<file path="src/rtl/depth_frame_ctrl_pkg.sv">
// Shared types for the depth frame controller: command opcodes, depth compare
// functions, fragment/colour formats and the depth configuration record.
package depth_frame_ctrl_pkg;

  typedef enum logic [1:0] {
    SET_STATE = 2'd0,
    CLEAR     = 2'd1,
    FLUSH     = 2'd2,
    NOP       = 2'd3
  } depth_cmd_op_t;

  typedef enum logic [2:0] {
    GR_CMP_NEVER    = 3'd0,
    GR_CMP_LESS     = 3'd1,
    GR_CMP_EQUAL    = 3'd2,
    GR_CMP_LEQUAL   = 3'd3,
    GR_CMP_GREATER  = 3'd4,
    GR_CMP_NOTEQUAL = 3'd5,
    GR_CMP_GEQUAL   = 3'd6,
    GR_CMP_ALWAYS   = 3'd7
  } depth_func_t;

  typedef logic [15:0] rgb565_t;

  typedef struct packed {
    logic [9:0]  x;
    logic [9:0]  y;
    logic [15:0] z;
  } fragment_t;

  typedef struct packed {
    logic        test_en;
    logic        write_en;
    depth_func_t func;
  } depth_cfg_t;

  localparam int            DEPTH_PIPE_DEPTH = 3;
  localparam logic [15:0]   CLEAR_VALUE_RST  = 16'hFFFF;
  localparam depth_cfg_t    DEPTH_CFG_RST    = '{test_en: 1'b0, write_en: 1'b0, func: GR_CMP_LESS};

  // SET_STATE operand layout: [0] test_en, [1] write_en, [4:2] func.
  function automatic depth_cfg_t cfg_from_cmd(input logic [4:0] data);
    depth_cfg_t cfg;
    cfg.test_en  = data[0];
    cfg.write_en = data[1];
    cfg.func     = depth_func_t'(data[4:2]);
    return cfg;
  endfunction

endpackage

</file>
<file path="src/rtl/depth_frame_ctrl_if.sv">
// Bundle of command, fragment, depth_buffer config and status signals around
// depth_frame_ctrl; master is the controller side, slave the surroundings.
interface depth_frame_ctrl_if #(parameter int FRAME_CNT_W = 16);
  import depth_frame_ctrl_pkg::*;

  logic                   cmd_valid;
  logic                   cmd_ready;
  depth_cmd_op_t          cmd_op;
  logic [31:0]            cmd_data;
  fragment_t              up_frag;
  rgb565_t                up_color;
  logic                   up_valid;
  logic                   up_ready;
  fragment_t              db_frag;
  rgb565_t                db_color;
  logic                   db_valid;
  logic                   db_ready;
  logic                   db_out_valid;
  logic                   db_out_ready;
  logic                   depth_test_enable;
  logic                   depth_write_enable;
  depth_func_t            depth_func;
  logic                   depth_clear;
  logic [15:0]            depth_clear_value;
  logic                   depth_clearing;
  logic                   busy;
  logic                   frame_done;
  logic [FRAME_CNT_W-1:0] frame_count;

  modport master (
    input  cmd_valid, cmd_op, cmd_data, up_frag, up_color, up_valid, db_ready,
           db_out_valid, db_out_ready, depth_clearing,
    output cmd_ready, up_ready, db_frag, db_color, db_valid, depth_test_enable,
           depth_write_enable, depth_func, depth_clear, depth_clear_value,
           busy, frame_done, frame_count
  );

  modport slave (
    output cmd_valid, cmd_op, cmd_data, up_frag, up_color, up_valid, db_ready,
           db_out_valid, db_out_ready, depth_clearing,
    input  cmd_ready, up_ready, db_frag, db_color, db_valid, depth_test_enable,
           depth_write_enable, depth_func, depth_clear, depth_clear_value,
           busy, frame_done, frame_count
  );

endinterface

</file>
<file path="src/rtl/depth_frame_ctrl_pipe_drain_mon.sv">
// Counts consecutive non-stalled cycles at the depth_buffer output; drained is
// raised on the cycle that completes PIPE_DEPTH clean cycles.
module pipe_drain_mon
  import depth_frame_ctrl_pkg::*;
#(
  parameter int PIPE_DEPTH = DEPTH_PIPE_DEPTH
) (
  input  logic clk,
  input  logic rst_n,
  input  logic i_restart,
  input  logic i_active,
  input  logic i_stall,
  output logic o_drained
);

  localparam int               CNT_W   = $clog2(PIPE_DEPTH + 1);
  localparam logic [CNT_W-1:0] CNT_MAX = CNT_W'(PIPE_DEPTH);

  logic [CNT_W-1:0] r_cnt;

  always_ff @(posedge clk) begin
    if (!rst_n) begin
      r_cnt <= '0;
    end else if (i_restart || (i_active && i_stall)) begin
      r_cnt <= '0;
    end else if (i_active && (r_cnt != CNT_MAX)) begin
      r_cnt <= r_cnt + 1'b1;
    end
  end

  // Combinational so the FSM leaves DRAIN on the PIPE_DEPTH-th clean cycle.
  assign o_drained = i_active && !i_stall && (r_cnt >= (CNT_MAX - 1'b1));

endmodule

</file>
<file path="src/rtl/depth_frame_ctrl.sv">
// Depth command sequencer: owns depth config, gates fragments into depth_buffer,
// and runs CLEAR/FLUSH only after the depth pipeline has drained.
//
// state          | meaning
// ST_RUN         | gate open, commands accepted
// ST_DRAIN       | gate closed, waiting for PIPE_DEPTH clean output cycles
// ST_CLR_ISSUE   | one-cycle depth_clear pulse
// ST_CLR_WAIT_HI | waiting for depth_clearing to rise
// ST_CLR_WAIT_LO | waiting for depth_clearing to fall
// ST_DONE        | one-cycle frame_done pulse, frame_count advances
module depth_frame_ctrl
  import depth_frame_ctrl_pkg::*;
#(
  parameter int PIPE_DEPTH  = DEPTH_PIPE_DEPTH,
  parameter int FRAME_CNT_W = 16
) (
  input  logic              clk,
  input  logic              rst_n,
  depth_frame_ctrl_if.master bus
);

  typedef enum logic [2:0] {
    ST_RUN, ST_DRAIN, ST_CLR_ISSUE, ST_CLR_WAIT_HI, ST_CLR_WAIT_LO, ST_DONE
  } state_t;

  state_t                 r_state;
  state_t                 w_state_nxt;
  depth_cfg_t             r_cfg;
  logic                   r_op_clear;
  logic [15:0]            r_clear_pend;
  logic [15:0]            r_clear_value;
  logic                   r_busy;
  logic [FRAME_CNT_W-1:0] r_frame_count;
  logic                   w_cmd_ready;
  logic                   w_up_ready;
  logic                   w_db_valid;
  logic                   w_depth_clear;
  logic                   w_frame_done;
  logic                   w_accept;
  logic                   w_drain_start;
  logic                   w_drained;
  logic                   w_unused_cmd_bits;

  assign w_accept          = bus.cmd_valid && w_cmd_ready;
  assign w_drain_start     = (r_state == ST_RUN) && (w_state_nxt == ST_DRAIN);
  assign w_unused_cmd_bits = ^bus.cmd_data[31:16];

  always_ff @(posedge clk) begin
    if (!rst_n) r_state <= ST_RUN;
    else        r_state <= w_state_nxt;
  end

  always_comb begin
    w_state_nxt = r_state;
    case (r_state)
      ST_RUN:
        if (w_accept && ((bus.cmd_op == CLEAR) || (bus.cmd_op == FLUSH)))
          w_state_nxt = ST_DRAIN;
      ST_DRAIN:
        if (w_drained) w_state_nxt = r_op_clear ? ST_CLR_ISSUE : ST_DONE;
      ST_CLR_ISSUE:   w_state_nxt = ST_CLR_WAIT_HI;
      ST_CLR_WAIT_HI: if (bus.depth_clearing)  w_state_nxt = ST_CLR_WAIT_LO;
      ST_CLR_WAIT_LO: if (!bus.depth_clearing) w_state_nxt = ST_RUN;
      ST_DONE:        w_state_nxt = ST_RUN;
      default:        w_state_nxt = ST_RUN;
    endcase
  end

  always_comb begin
    w_cmd_ready   = (r_state == ST_RUN);
    w_up_ready    = (r_state == ST_RUN) && bus.db_ready;
    w_db_valid    = (r_state == ST_RUN) && bus.up_valid;
    w_depth_clear = (r_state == ST_CLR_ISSUE);
    w_frame_done  = (r_state == ST_DONE);
  end

  always_ff @(posedge clk) begin
    if (!rst_n) begin
      r_cfg         <= DEPTH_CFG_RST;
      r_op_clear    <= 1'b0;
      r_clear_pend  <= CLEAR_VALUE_RST;
      r_clear_value <= CLEAR_VALUE_RST;
      r_busy        <= 1'b0;
      r_frame_count <= '0;
    end else begin
      if (w_accept && (bus.cmd_op == SET_STATE)) r_cfg <= cfg_from_cmd(bus.cmd_data[4:0]);
      if (w_accept && (bus.cmd_op == CLEAR))     r_clear_pend <= bus.cmd_data[15:0];
      if (w_drain_start)                         r_op_clear <= (bus.cmd_op == CLEAR);
      // Loaded on entry so the value is already stable during the clear pulse.
      if ((r_state == ST_DRAIN) && (w_state_nxt == ST_CLR_ISSUE)) r_clear_value <= r_clear_pend;
      if ((r_state == ST_DRAIN) && (w_state_nxt == ST_DONE))      r_frame_count <= r_frame_count + 1'b1;
      r_busy <= (w_state_nxt != ST_RUN);
    end
  end

  pipe_drain_mon #(.PIPE_DEPTH(PIPE_DEPTH)) u_drain_mon (
    .clk       (clk),
    .rst_n     (rst_n),
    .i_restart (w_drain_start),
    .i_active  (r_state == ST_DRAIN),
    .i_stall   (bus.db_out_valid && !bus.db_out_ready),
    .o_drained (w_drained)
  );

  assign bus.cmd_ready          = w_cmd_ready;
  assign bus.up_ready           = w_up_ready;
  assign bus.db_valid           = w_db_valid;
  assign bus.db_frag            = bus.up_frag;
  assign bus.db_color           = bus.up_color;
  assign bus.depth_test_enable  = r_cfg.test_en;
  assign bus.depth_write_enable = r_cfg.write_en;
  assign bus.depth_func         = r_cfg.func;
  assign bus.depth_clear        = w_depth_clear;
  assign bus.depth_clear_value  = r_clear_value;
  assign bus.busy               = r_busy;
  assign bus.frame_done         = w_frame_done;
  assign bus.frame_count        = r_frame_count;

endmodule
</file>
<file path="src/flat_wrapper.sv">
// flat-port wrapper written by rule: the top's interface ports become plain ports
module depth_frame_ctrl_flat import depth_frame_ctrl_pkg::*;
#(
  parameter int PIPE_DEPTH  = DEPTH_PIPE_DEPTH,
  parameter int FRAME_CNT_W = 16
)
  (clk, rst_n, bus_cmd_valid, bus_cmd_op, bus_cmd_data, bus_up_frag, bus_up_color, bus_up_valid, bus_db_ready, bus_db_out_valid, bus_db_out_ready, bus_depth_clearing, bus_cmd_ready, bus_up_ready, bus_db_frag, bus_db_color, bus_db_valid, bus_depth_test_enable, bus_depth_write_enable, bus_depth_func, bus_depth_clear, bus_depth_clear_value, bus_busy, bus_frame_done, bus_frame_count);
  depth_frame_ctrl_if #(.FRAME_CNT_W(FRAME_CNT_W)) bus_i ();
  input  logic clk;
  input  logic rst_n;
  input wire logic [$bits(bus_i.cmd_valid)-1:0] bus_cmd_valid;
  input wire logic [$bits(bus_i.cmd_op)-1:0] bus_cmd_op;
  input wire logic [$bits(bus_i.cmd_data)-1:0] bus_cmd_data;
  input wire logic [$bits(bus_i.up_frag)-1:0] bus_up_frag;
  input wire logic [$bits(bus_i.up_color)-1:0] bus_up_color;
  input wire logic [$bits(bus_i.up_valid)-1:0] bus_up_valid;
  input wire logic [$bits(bus_i.db_ready)-1:0] bus_db_ready;
  input wire logic [$bits(bus_i.db_out_valid)-1:0] bus_db_out_valid;
  input wire logic [$bits(bus_i.db_out_ready)-1:0] bus_db_out_ready;
  input wire logic [$bits(bus_i.depth_clearing)-1:0] bus_depth_clearing;
  output wire logic [$bits(bus_i.cmd_ready)-1:0] bus_cmd_ready;
  output wire logic [$bits(bus_i.up_ready)-1:0] bus_up_ready;
  output wire logic [$bits(bus_i.db_frag)-1:0] bus_db_frag;
  output wire logic [$bits(bus_i.db_color)-1:0] bus_db_color;
  output wire logic [$bits(bus_i.db_valid)-1:0] bus_db_valid;
  output wire logic [$bits(bus_i.depth_test_enable)-1:0] bus_depth_test_enable;
  output wire logic [$bits(bus_i.depth_write_enable)-1:0] bus_depth_write_enable;
  output wire logic [$bits(bus_i.depth_func)-1:0] bus_depth_func;
  output wire logic [$bits(bus_i.depth_clear)-1:0] bus_depth_clear;
  output wire logic [$bits(bus_i.depth_clear_value)-1:0] bus_depth_clear_value;
  output wire logic [$bits(bus_i.busy)-1:0] bus_busy;
  output wire logic [$bits(bus_i.frame_done)-1:0] bus_frame_done;
  output wire logic [$bits(bus_i.frame_count)-1:0] bus_frame_count;
  assign bus_i.cmd_valid = bus_cmd_valid;
  assign bus_i.cmd_op = bus_cmd_op;
  assign bus_i.cmd_data = bus_cmd_data;
  assign bus_i.up_frag = bus_up_frag;
  assign bus_i.up_color = bus_up_color;
  assign bus_i.up_valid = bus_up_valid;
  assign bus_i.db_ready = bus_db_ready;
  assign bus_i.db_out_valid = bus_db_out_valid;
  assign bus_i.db_out_ready = bus_db_out_ready;
  assign bus_i.depth_clearing = bus_depth_clearing;
  assign bus_cmd_ready = bus_i.cmd_ready;
  assign bus_up_ready = bus_i.up_ready;
  assign bus_db_frag = bus_i.db_frag;
  assign bus_db_color = bus_i.db_color;
  assign bus_db_valid = bus_i.db_valid;
  assign bus_depth_test_enable = bus_i.depth_test_enable;
  assign bus_depth_write_enable = bus_i.depth_write_enable;
  assign bus_depth_func = bus_i.depth_func;
  assign bus_depth_clear = bus_i.depth_clear;
  assign bus_depth_clear_value = bus_i.depth_clear_value;
  assign bus_busy = bus_i.busy;
  assign bus_frame_done = bus_i.frame_done;
  assign bus_frame_count = bus_i.frame_count;
  depth_frame_ctrl #(.PIPE_DEPTH(PIPE_DEPTH), .FRAME_CNT_W(FRAME_CNT_W)) u_core (.clk(clk), .rst_n(rst_n), .bus(bus_i));
endmodule
</file>
<file path="config.mk">
export PLATFORM = ihp-sg13g2
export DESIGN_NAME = depth_frame_ctrl_flat
export DESIGN_NICKNAME = d
export VERILOG_FILES = /design/src/rtl/depth_frame_ctrl_pkg.sv /design/src/rtl/depth_frame_ctrl_if.sv /design/src/rtl/depth_frame_ctrl_pipe_drain_mon.sv /design/src/rtl/depth_frame_ctrl.sv /design/src/flat_wrapper.sv
export SDC_FILE = /design/constraint.sdc
export NUM_CORES = 1
export LEC_CHECK = 0
export BUFFER_PORTS_ARGS = -buffer_cell sg13g2_buf_2
export CORE_ASPECT_RATIO = 0.6
export CORE_MARGIN = 25
export CORE_UTILIZATION = 33
export CTS_BUF_LIST = sg13g2_buf_4
export DETAILED_ROUTE_END_ITERATION = 16
export PLACE_DENSITY = 0.56
export SYNTH_ARGS = -nofsm -noshare
export SYNTH_HDL_FRONTEND = slang
export SYNTH_SLANG_ARGS = --single-unit
</file>
<file path="constraint.sdc">
create_clock -name clk -period 1.4 [get_ports clk]
set_input_delay 0.21 -clock clk [delete_from_list [all_inputs] [get_ports clk]]
set_output_delay 0.21 -clock clk [all_outputs]
set_load 0.05 [all_outputs]
</file>
==> results.json, run 1 <==
{
  "seqCellArea_um2": 2940,
  "wl_per_cell_um": 26.4,
  "crit_required_ns": 1.19,
  "fillers": 1148,
  "fp.dieW_um": 223,
  "leakagePower_nw": 694,
  "routed_via_density": 5.42,
  "overflow": 0,
  "worstReg2RegEnd": "u_core.bus.frame_count[13]",
  "cts_max_level": 4,
  "worst_pin_slew_ns": 0.244,
  "setup_violations": 0,
  "drv_fanout": 1,
  "cts_buffer_depth": 2,
  "multi_input_area_um2": 2250,
  "ant_nets": 0,
  "hp-class": "in -> reg",
  "synth_flop_cell": "dfrbpq_1",
  "worst_path_max_delay_cell": "nor3_2",
  "violations": "max-fanout violations",
  "die_area_um2": 34200,
  "cts-buffers-inserted": 17,
  "endpoint_kind": "primary output",
  "holdPathEnd": "u_core.r_clear_pend[10]",
  "syn_to_final_growth_pct": 15.2,
  "place.gp.congestion": 0.487,
  "finClkSkew_ns": 0.00407,
  "grt_pass1_wl_mm": 19.5,
  "hold_viol_final": 0,
  "antenna_found_initial": 0,
  "routed_wl_mm": 12.7,
  "reg2reg_depth": 5,
  "final_cell_count_no_fill": 481,
  "diodes": 0,
  "arrival_ns": 1.11,
  "syn_inst": 375,
  "grt_util_all_layers_pct": 5.12,
  "cts.sinks": 60,
  "synth_seq_cells": 60,
  "max-slew-margin-rel_pct": 90.3,
  "drv_slew": 0,
  "yosysUniqueCellTypes": 31,
  "cts-root-buf": "buf_4",
  "r2r-start": "u_core.r_state[1]",
  "dp_hpwl_mm": 10.3,
  "crit_chain": "buf_1 > nor3_2 > buf_8 > and2_1 > buf_4",
  "cp_max_fo": 6,
  "clkLatencyLatePin_ns": 0.28,
  "drive_above_1_share_pct": 23.9,
  "first_pass_iters": 4,
  "crit_family": "buffers and inverters",
  "max_cap_violations": 0,
  "status": "finished with violations",
  "num_vias": 2606,
  "grt_pass1_vias": 2877,
  "power_density_nw_per_um2": 489,
  "criticalPathCategory": "reg -> out",
  "fp.dieH_um": 154,
  "start_util_pct": 33.7,
  "postCtsHoldBufs": 0,
  "clk_pin_slew_ns": 0.04,
  "period_minus_slack_ns": 1.32,
  "cts_tree": "done",
  "reg2reg_setup_slack_ns": 0.12,
  "num_rows": 27,
  "avgSynthCellArea_um2": 15.7,
  "path_buf_inv": 3,
  "drt_iter0_drc": 85,
  "yosysSeqAreaShare_pct": 49.8,
  "grt_max_degree": 17,
  "startpoint_type": "register",
  "pin_count": 189,
  "fin_util_pct": 38.8,
  "max_freq_mhz": 759,
  "nets": 573,
  "hold_depth": 3,
  "core_area_um2": 17500,
  "portBuffers": 68,
  "period_share_pct": 94.1,
  "yosys_warnings": 1,
  "vdd_drop_max_mv": 8.72,
  "hold_path.startpoint": "bus_cmd_data[10]",
  "critPathMaxStageDelay_ns": 0.19,
  "synth_area_um2": 5910,
  "taps": 0,
  "dp_cells": 460,
  "drc": 0
}
-- sequential cells by signal (all words and copies together), names as in the netlist --
name	flops
u_core.r_state	3
u_core.bus.frame_count	16
u_core.r_clear_pend	16
u_core.bus.depth_clear_value	16
u_core.bus.depth_write_enable	1
u_core.bus.depth_test_enable	1
u_core.u_drain_mon.r_cnt	2
u_core.bus.depth_func	3
u_core.r_op_clear	1
u_core.bus.busy	1
-- cells in the final DEF (no fill, tap or decap), types with 12 or more instances in the layout --
cell       n
buf_2     70
inv_1     12
and2_1    20
nor2_1    16
dfrbpq_1  60
buf_4     19
nand2_1   56
nand2_2   20
nand3_1   37
buf_1     25
tiehi     60
mux2_1    12
a21oi_1   14
-- kinds of logic after synthesis --
| kind of cell | after synthesis | synth area share (%) |
|---|---|---|
| muxes | 12 | 3.69 |
| and+or+nand+nor | 196 | 30.1 |
| DFF | 60 | 49.8 |
| xor gates and xnor gates | 1 | 0.246 |
| other | 1 | 0.123 |
| AOI/OAI and AO/OA | 25 | 4.02 |
| buffers and inverters | 80 | 12.0 |
-- what timing repair did --
| item | in CTS | in global routing |
|---|---|---|
| gates resized for setup | 1 | 4 |
| setup buffers | 0 | 0 |
| cloned | 0 | 0 |
| setup endpoints to repair | 2 | 2 |
| pin swaps | 0 | 1 |
-- power breakdown --
part           switching (mW)  internal (mW)
registers              0.0158           2.24
clock network           0.414          0.449
logic                   0.131         0.0767
total                   0.560           2.77
-- final cells by class --
class | count | share of cell area [%]
Tie cell | 60 | 6.40
Timing Repair Buffer | 98 | 12.8
Multi-Input combinational cell | 234 | 33.0
Inverter | 8 | 0.640
Clock buffer | 17 | 3.63
Sequential cell | 60 | 43.2
Clock inverter | 4 | 0.320
-- layer usage --
layer	global-route usage [%]	vias to the layer above	wire length, µm
Metal5	0	-	0
Metal4	0.141	0	150
Metal3	9.23	47	6130
Metal2	11.3	1170	6440
Metal1	-	1389	-
-- per-stage QoR --
stage                     area (µm²)  worst slack [ns]  hold slack (ns)  setup TNS, ns  total power, mW
after CTS                       6780            0.0238            0.103              0             3.36
after global placement          6510            0.0893            0.294              0             2.48
after floorplan                 6330             0.138            0.290              0             2.58
after detailed placement        6510            0.0933            0.302              0             2.48
final                           6800            0.0832            0.121              0             3.33
after global routing            6800          -0.00141           0.0893       -0.00141             3.47
-- tightest hold or removal path: cells and delay by family --
family	cells	cell delay [ns]
and+or+nand+nor	2	0.09
buffers and inverters	1	0.06
-- synthesized netlist by cell type (6+ instances only) --
library cell	number	area [µm²]
dfrbpq_1	60	2940
o21ai_1	8	72.6
nand2b_1	11	99.8
nor2_1	16	116
nand2_1	56	406
nor4_1	6	65.3
buf_1	62	450
and2_1	20	181
a21oi_1	14	127
nand4_1	9	98.0
nand3_1	37	336
mux2_1	12	218
nor3_1	6	54.4
nand2_2	20	218
inv_1	8	43.5
-- worst max-delay path by stage --
| stage | start | to | slack (ns) | cells after the start |
|---|---|---|---|---|
| 3_3_place_gp | bus_db_out_ready | u_core.bus.frame_count[14] | 0.09 | 6 |
| 6_report | u_core.r_state[0] | bus_up_ready | 0.08 | 5 |
| 3_5_place_dp | bus_db_out_ready | u_core.bus.frame_count[13] | 0.09 | 6 |
| 2_1_floorplan | u_core.r_state[2] | u_core.r_clear_pend[10] | 0.14 | 7 |
| 4_1_cts | u_core.r_state[0] | bus_up_ready | 0.02 | 5 |
| 5_1_grt | u_core.r_state[0] | bus_up_ready | -0.001 | 5 |
Note: power is estimated with default switching activity, not from simulation.
==> inputs of run 2 (changes only) <==
CORE_ASPECT_RATIO = 0.8   (was 0.6)
==> run 2 against run 1 <==
- the flow still finishes with violations (max-fanout violations)
- routed wire length is 9.5% lower
- first-iteration DRC count rose by 47%
- combinational power decreased by 5%
- hold slack worse by 0.0079 ns
- worst setup slack better by 0.042 ns
- design area is 0.16% lower
- critical endpoint unchanged
- largest cell class unchanged
==> results.json, run 2 (synthesis results as in run 1) <==
{
  "grt_pass1_wl_mm": 17.4,
  "wl_metal3_mm": 5.30,
  "first_pass_iters": 4,
  "die_area_um2": 33900,
  "post-cts-setup-buffer-count": 0,
  "grt_pass1_vias": 2711,
  "wl_metal4_um": 144,
  "start_util_pct": 33.9,
  "status": "finished with violations",
  "violations": "max-fanout violations",
  "final.setup.worst_slack_ns": 0.125,
  "endpoint_kind": "primary output",
  "max-slew-margin-rel_pct": 88.5,
  "final_common_cell": "buf_2",
  "hp-class": "in -> reg",
  "arrival_ns": 1.06,
  "grt_busiest_layer": "Metal2",
  "clockPowerShare_pct": 26.1,
  "routed_wl_mm": 11.5,
  "cts.sinks": 60,
  "p_sw_mw": 0.563,
  "leakagePower_nw": 686,
  "drv_fanout": 1,
  "fillers": 1150,
  "finClkSkew_ns": 0.00453,
  "cts_tree": "done",
  "p_int_mw": 2.76,
  "pin_count": 189,
  "r2r-start": "u_core.r_state[0]",
  "syn_to_final_growth_pct": 15.0,
  "max_freq_mhz": 784,
  "holdPathEnd": "u_core.bus.depth_test_enable",
  "reg2reg_setup_slack_ns": 0.14,
  "drive_above_1_share_pct": 24.1,
  "criticalPathCategory": "reg -> out",
  "setup_violations": 0,
  "metal3_usage_pct": 7.56,
  "startpoint_type": "register",
  "worst_pin_slew_ns": 0.287,
  "place.gp.congestion": 0.529,
  "crit_required_ns": 1.19,
  "drc": 0,
  "grt_util_all_layers_pct": 4.64,
  "routed_via_density": 5.23,
  "core_area_um2": 17400,
  "crit_chain": "nor3_2 > buf_2 > and2_1 > buf_2",
  "power_mw": 3.32,
  "grtUsagemetal4_pct": 0.237,
  "hold_viol_final": 0,
  "rsz0062_at_grt": "no",
  "grt_max_degree": 17,
  "cts-buffers-inserted": 17,
  "hold_depth": 3,
  "place_ws_ns": 0.161,
  "final_cell_mix": "buf_2, dfrbpq_1, tiehi",
  "drt_iter0_drc": 125,
  "critPathMaxStageDelay_ns": 0.24,
  "clkLatencyLatePin_ns": 0.28,
  "num_vias": 2520,
  "cpMostUsedCell": "buf_2",
  "cts-root-buf": "buf_4",
  "worstReg2RegEnd": "u_core.bus.frame_count[7]",
  "fp.dieW_um": 200,
  "num_rows": 31,
  "drv_slew": 0,
  "cts_max_level": 4,
  "max_cap_violations": 0,
  "portBuffers": 68,
  "clk_pin_slew_ns": 0.04,
  "ant_nets": 0,
  "overflow": 0,
  "cts_buffer_depth": 2,
  "fin_hold_ws_ns": 0.113,
  "wl_per_cell_um": 23.9,
  "timing.setup.tns_ns": 0,
  "period_minus_slack_ns": 1.27,
  "diodes": 0,
  "vdd_drop_max_mv": 13.8,
  "power_frac_comb_pct": 5.9,
  "metal2_length_mm": 6.07,
  "cp_max_fo": 6,
  "taps": 0,
  "globalRoutemetal2Util_pct": 11.2,
  "antenna_found_initial": 0,
  "reg2reg_depth": 7,
  "period_share_pct": 91.1,
  "sequentialPowerShare_pct": 67.9,
  "hold_path.startpoint": "bus_cmd_data[0]",
  "worst_path_max_delay_cell": "dfrbpq_1",
  "swShare_pct": 16.9,
  "dp_hpwl_mm": 9.31,
  "power_density_nw_per_um2": 489,
  "fp.dieH_um": 170,
  "nets": 574
}
run 2: cell count changes in the layout (fill, tap and decap cells not counted):
cell	change
buf_2	+3
buf_4	-1
buf_8	-1
run 2: routing by layer:
layer   share of wire, %  vias to the layer above
Metal1                 -                     1394
Metal3                46                       42
Metal4               1.3                        0
Metal2                53                     1084
Metal5                 0                        -
run 2: through the flow:
stage / util, % / std cells / instance area [µm²]
after floorplan: - / 434 / 6330
after global placement: 37.4 / 461 / 6520
after detailed placement: 37.4 / 461 / 6520
after CTS: 38.9 / 482 / 6790
after global routing: 39.0 / 482 / 6790
final: 39.0 / 482 / 6790
run 2: area by class of cell:
class	instances	area (µm²)	area share, %
tie	60	435	6.41
inverter	8	43.5	0.641
clock buffer	17	247	3.63
timing repair buffer	99	858	12.6
multi-input combinational	234	2250	33.1
clock inverter	4	21.8	0.321
sequential	60	2940	43.3
run 2: power groups by stage:
stage          registers [mW]  clock network [mW]  logic [mW]
2_1_floorplan            2.29                   0       0.286
3_3_place_gp             2.28                   0       0.195
3_5_place_dp             2.28                   0       0.196
4_1_cts                  2.26               0.908       0.197
5_1_grt                  2.26               0.979       0.220
6_report                 2.26               0.869       0.197
run 2: repair_timing:
action	CTS	global route
endpoints found under the setup margin	0	2
hold buffers	0	0
gates resized for setup	0	1
run 2: worst max path at each step:
| stage | from | endpoint | slack [ns] | cells past startpoint |
|---|---|---|---|---|
| 5_1_grt | u_core.r_state[2] | bus_up_ready | 0.03 | 4 |
| 6_report | u_core.r_state[2] | bus_up_ready | 0.13 | 4 |
| 2_1_floorplan | u_core.r_state[2] | u_core.r_clear_pend[10] | 0.14 | 7 |
| 3_3_place_gp | bus_db_out_ready | u_core.bus.frame_count[6] | 0.18 | 8 |
| 3_5_place_dp | bus_db_out_ready | u_core.bus.frame_count[6] | 0.16 | 8 |
| 4_1_cts | u_core.r_state[0] | bus_up_ready | 0.07 | 4 |
run 2: worst max-delay path: cells and delay by family (launching register included):
family        cells  cell delay, ns
buf+inv           2            0.28
simple gates      2            0.26
flops             1            0.24
==> inputs of run 3 (changes only) <==
REMOVE_ABC_BUFFERS = 1   (was default)
==> run 3 against run 2 <==
- the flow still finishes with violations (max-fanout violations)
- routed wire length grew 28%
- register-to-register slack is essentially flat
- critical path depth is the same
- worst setup slack gained 0.0050 ns
- sequential power is essentially flat
- count of clock-buffer cells in the layout is the same
- core utilization grew 0.30 points
- design area grew 0.77%
- sequential cell count is the same
- combinational power grew 4%
- largest power group unchanged
- highest routed layer is now Metal5
==> results.json, run 3 (synthesis results as in run 1) <==
{
  "die_area_um2": 33900,
  "drv_fanout": 1,
  "nets": 578,
  "wl_per_cell_um": 30.3,
  "vdd_drop_max_mv": 17.5,
  "hold_depth": 3,
  "fin_util_pct": 39.3,
  "final_cell_mix": "buf_2, dfrbpq_1, tiehi",
  "criticalPathCategory": "reg -> out",
  "drt_iter0_drc": 136,
  "overflow": 0,
  "antenna_found_initial": 0,
  "violations": "max-fanout violations",
  "num_vias": 2709,
  "num_rows": 31,
  "grt_pass1_vias": 2922,
  "period_minus_slack_ns": 1.27,
  "final_common_cell": "buf_2",
  "postCtsHoldBufs": 0,
  "final_cell_count_no_fill": 486,
  "grt_pass1_wl_mm": 21.5,
  "finClkSkew_ns": 0.00538,
  "place_area_um2": 6570,
  "cts.sinks": 60,
  "leakagePower_nw": 681,
  "max-slew-margin-rel_pct": 88.1,
  "cts-root-buf": "buf_4",
  "clkLatencyLatePin_ns": 0.28,
  "drv_slew": 0,
  "reg2reg_depth": 6,
  "dp_cells": 464,
  "fp.dieH_um": 170,
  "grt_max_degree": 17,
  "pin_count": 189,
  "fp.dieW_um": 200,
  "portBuffers": 68,
  "reg2reg_setup_slack_ns": 0.15,
  "diodes": 0,
  "endpoint_kind": "primary output",
  "first_pass_iters": 4,
  "status": "finished with violations",
  "cts_buffer_depth": 2,
  "crit_required_ns": 1.19,
  "routed_via_density": 5.57,
  "drive_above_1_share_pct": 24.3,
  "max_cap_violations": 0,
  "fillers": 1148,
  "start_util_pct": 33.9,
  "worst_pin_slew_ns": 0.299,
  "cts_tree": "done",
  "taps": 0,
  "cp_max_fo": 7,
  "max_freq_mhz": 787,
  "power_density_nw_per_um2": 485,
  "hold_viol_final": 0,
  "routed_wl_mm": 14.8,
  "ant_nets": 0,
  "arrival_ns": 1.06,
  "drc": 0,
  "fin_area_um2": 6850,
  "period_share_pct": 90.7,
  "setup_violations": 0,
  "clk_pin_slew_ns": 0.04,
  "syn_to_final_growth_pct": 15.9,
  "grt_util_all_layers_pct": 5.93,
  "cts_max_level": 4,
  "place.gp.congestion": 0.524,
  "dp_hpwl_mm": 11.9,
  "startpoint_type": "register",
  "hp-class": "in -> reg",
  "core_area_um2": 17400,
  "cts-buffers-inserted": 17
}
==> run 3: cell types whose count changed in the layout (fill, tap and decap cells not counted) <==
cell	before	now
buf_1	25	27
buf_4	18	19
buf_8	0	1
==> run 3: worst paths after layout <==
path,from,endpoint
hold reg to reg,u_core.bus.depth_write_enable,u_core.bus.depth_write_enable
setup reg to reg,u_core.r_state[1],u_core.r_clear_pend[10]
setup / recovery,u_core.r_state[1],bus_up_ready
hold / removal,bus_cmd_data[0],u_core.bus.depth_test_enable
==> run 3: repair_timing <==
action	in CTS	in global routing
endpoints found under the setup margin	0	2
setup buffers	0	1
gates resized for setup	0	1
==> run 3: layout make-up <==
class	instances	area [µm²]	area share, %
sequential	60	2940	42.9
multi-input combinational	234	2250	32.8
timing repair buffer	103	911	13.3
tie	60	435	6.36
clock buffer	17	247	3.60
inverter	8	43.5	0.636
clock inverter	4	21.8	0.318
==> run 3: worst max-delay path, cell delays in order, from the launching register on <==
cell and delay (ns):
dfrbpq_1 0.25, nor3_2 0.17, buf_2 0.14, and2_1 0.09
buf_2 0.14
==> run 3: where the power goes <==
group          internal [mW]  total (mW)  switching [mW]
clock network          0.449       0.861           0.411
registers               2.24        2.26          0.0153
logic                 0.0733       0.204           0.130
==> run 3: per-layer routing <==
metal | vias up | GRT usage [%] | wire [µm] | share of wire, %
Metal2 | 1179 | 11.6 | 6510 | 44
Metal4 | 48 | 0.158 | 255 | 1.7
Metal5 | - | 1.64 | 1220 | 8.3
Metal1 | 1402 | - | - | -
Metal3 | 80 | 10.2 | 6760 | 46
==> run 3: metrics by stage <==
step / total power, mW / TNS (ns) / worst slack, ns / hold slack (ns)
detailed placement: 2.48 / 0 / 0.141 / 0.300
floorplan: 2.39 / -6.21 / -0.351 / 0.289
global placement: 2.48 / 0 / 0.159 / 0.294
global route: 3.45 / -0.00546 / -0.00546 / 0.0877
CTS: 3.36 / 0 / 0.0765 / 0.0998
finish: 3.32 / 0 / 0.130 / 0.113
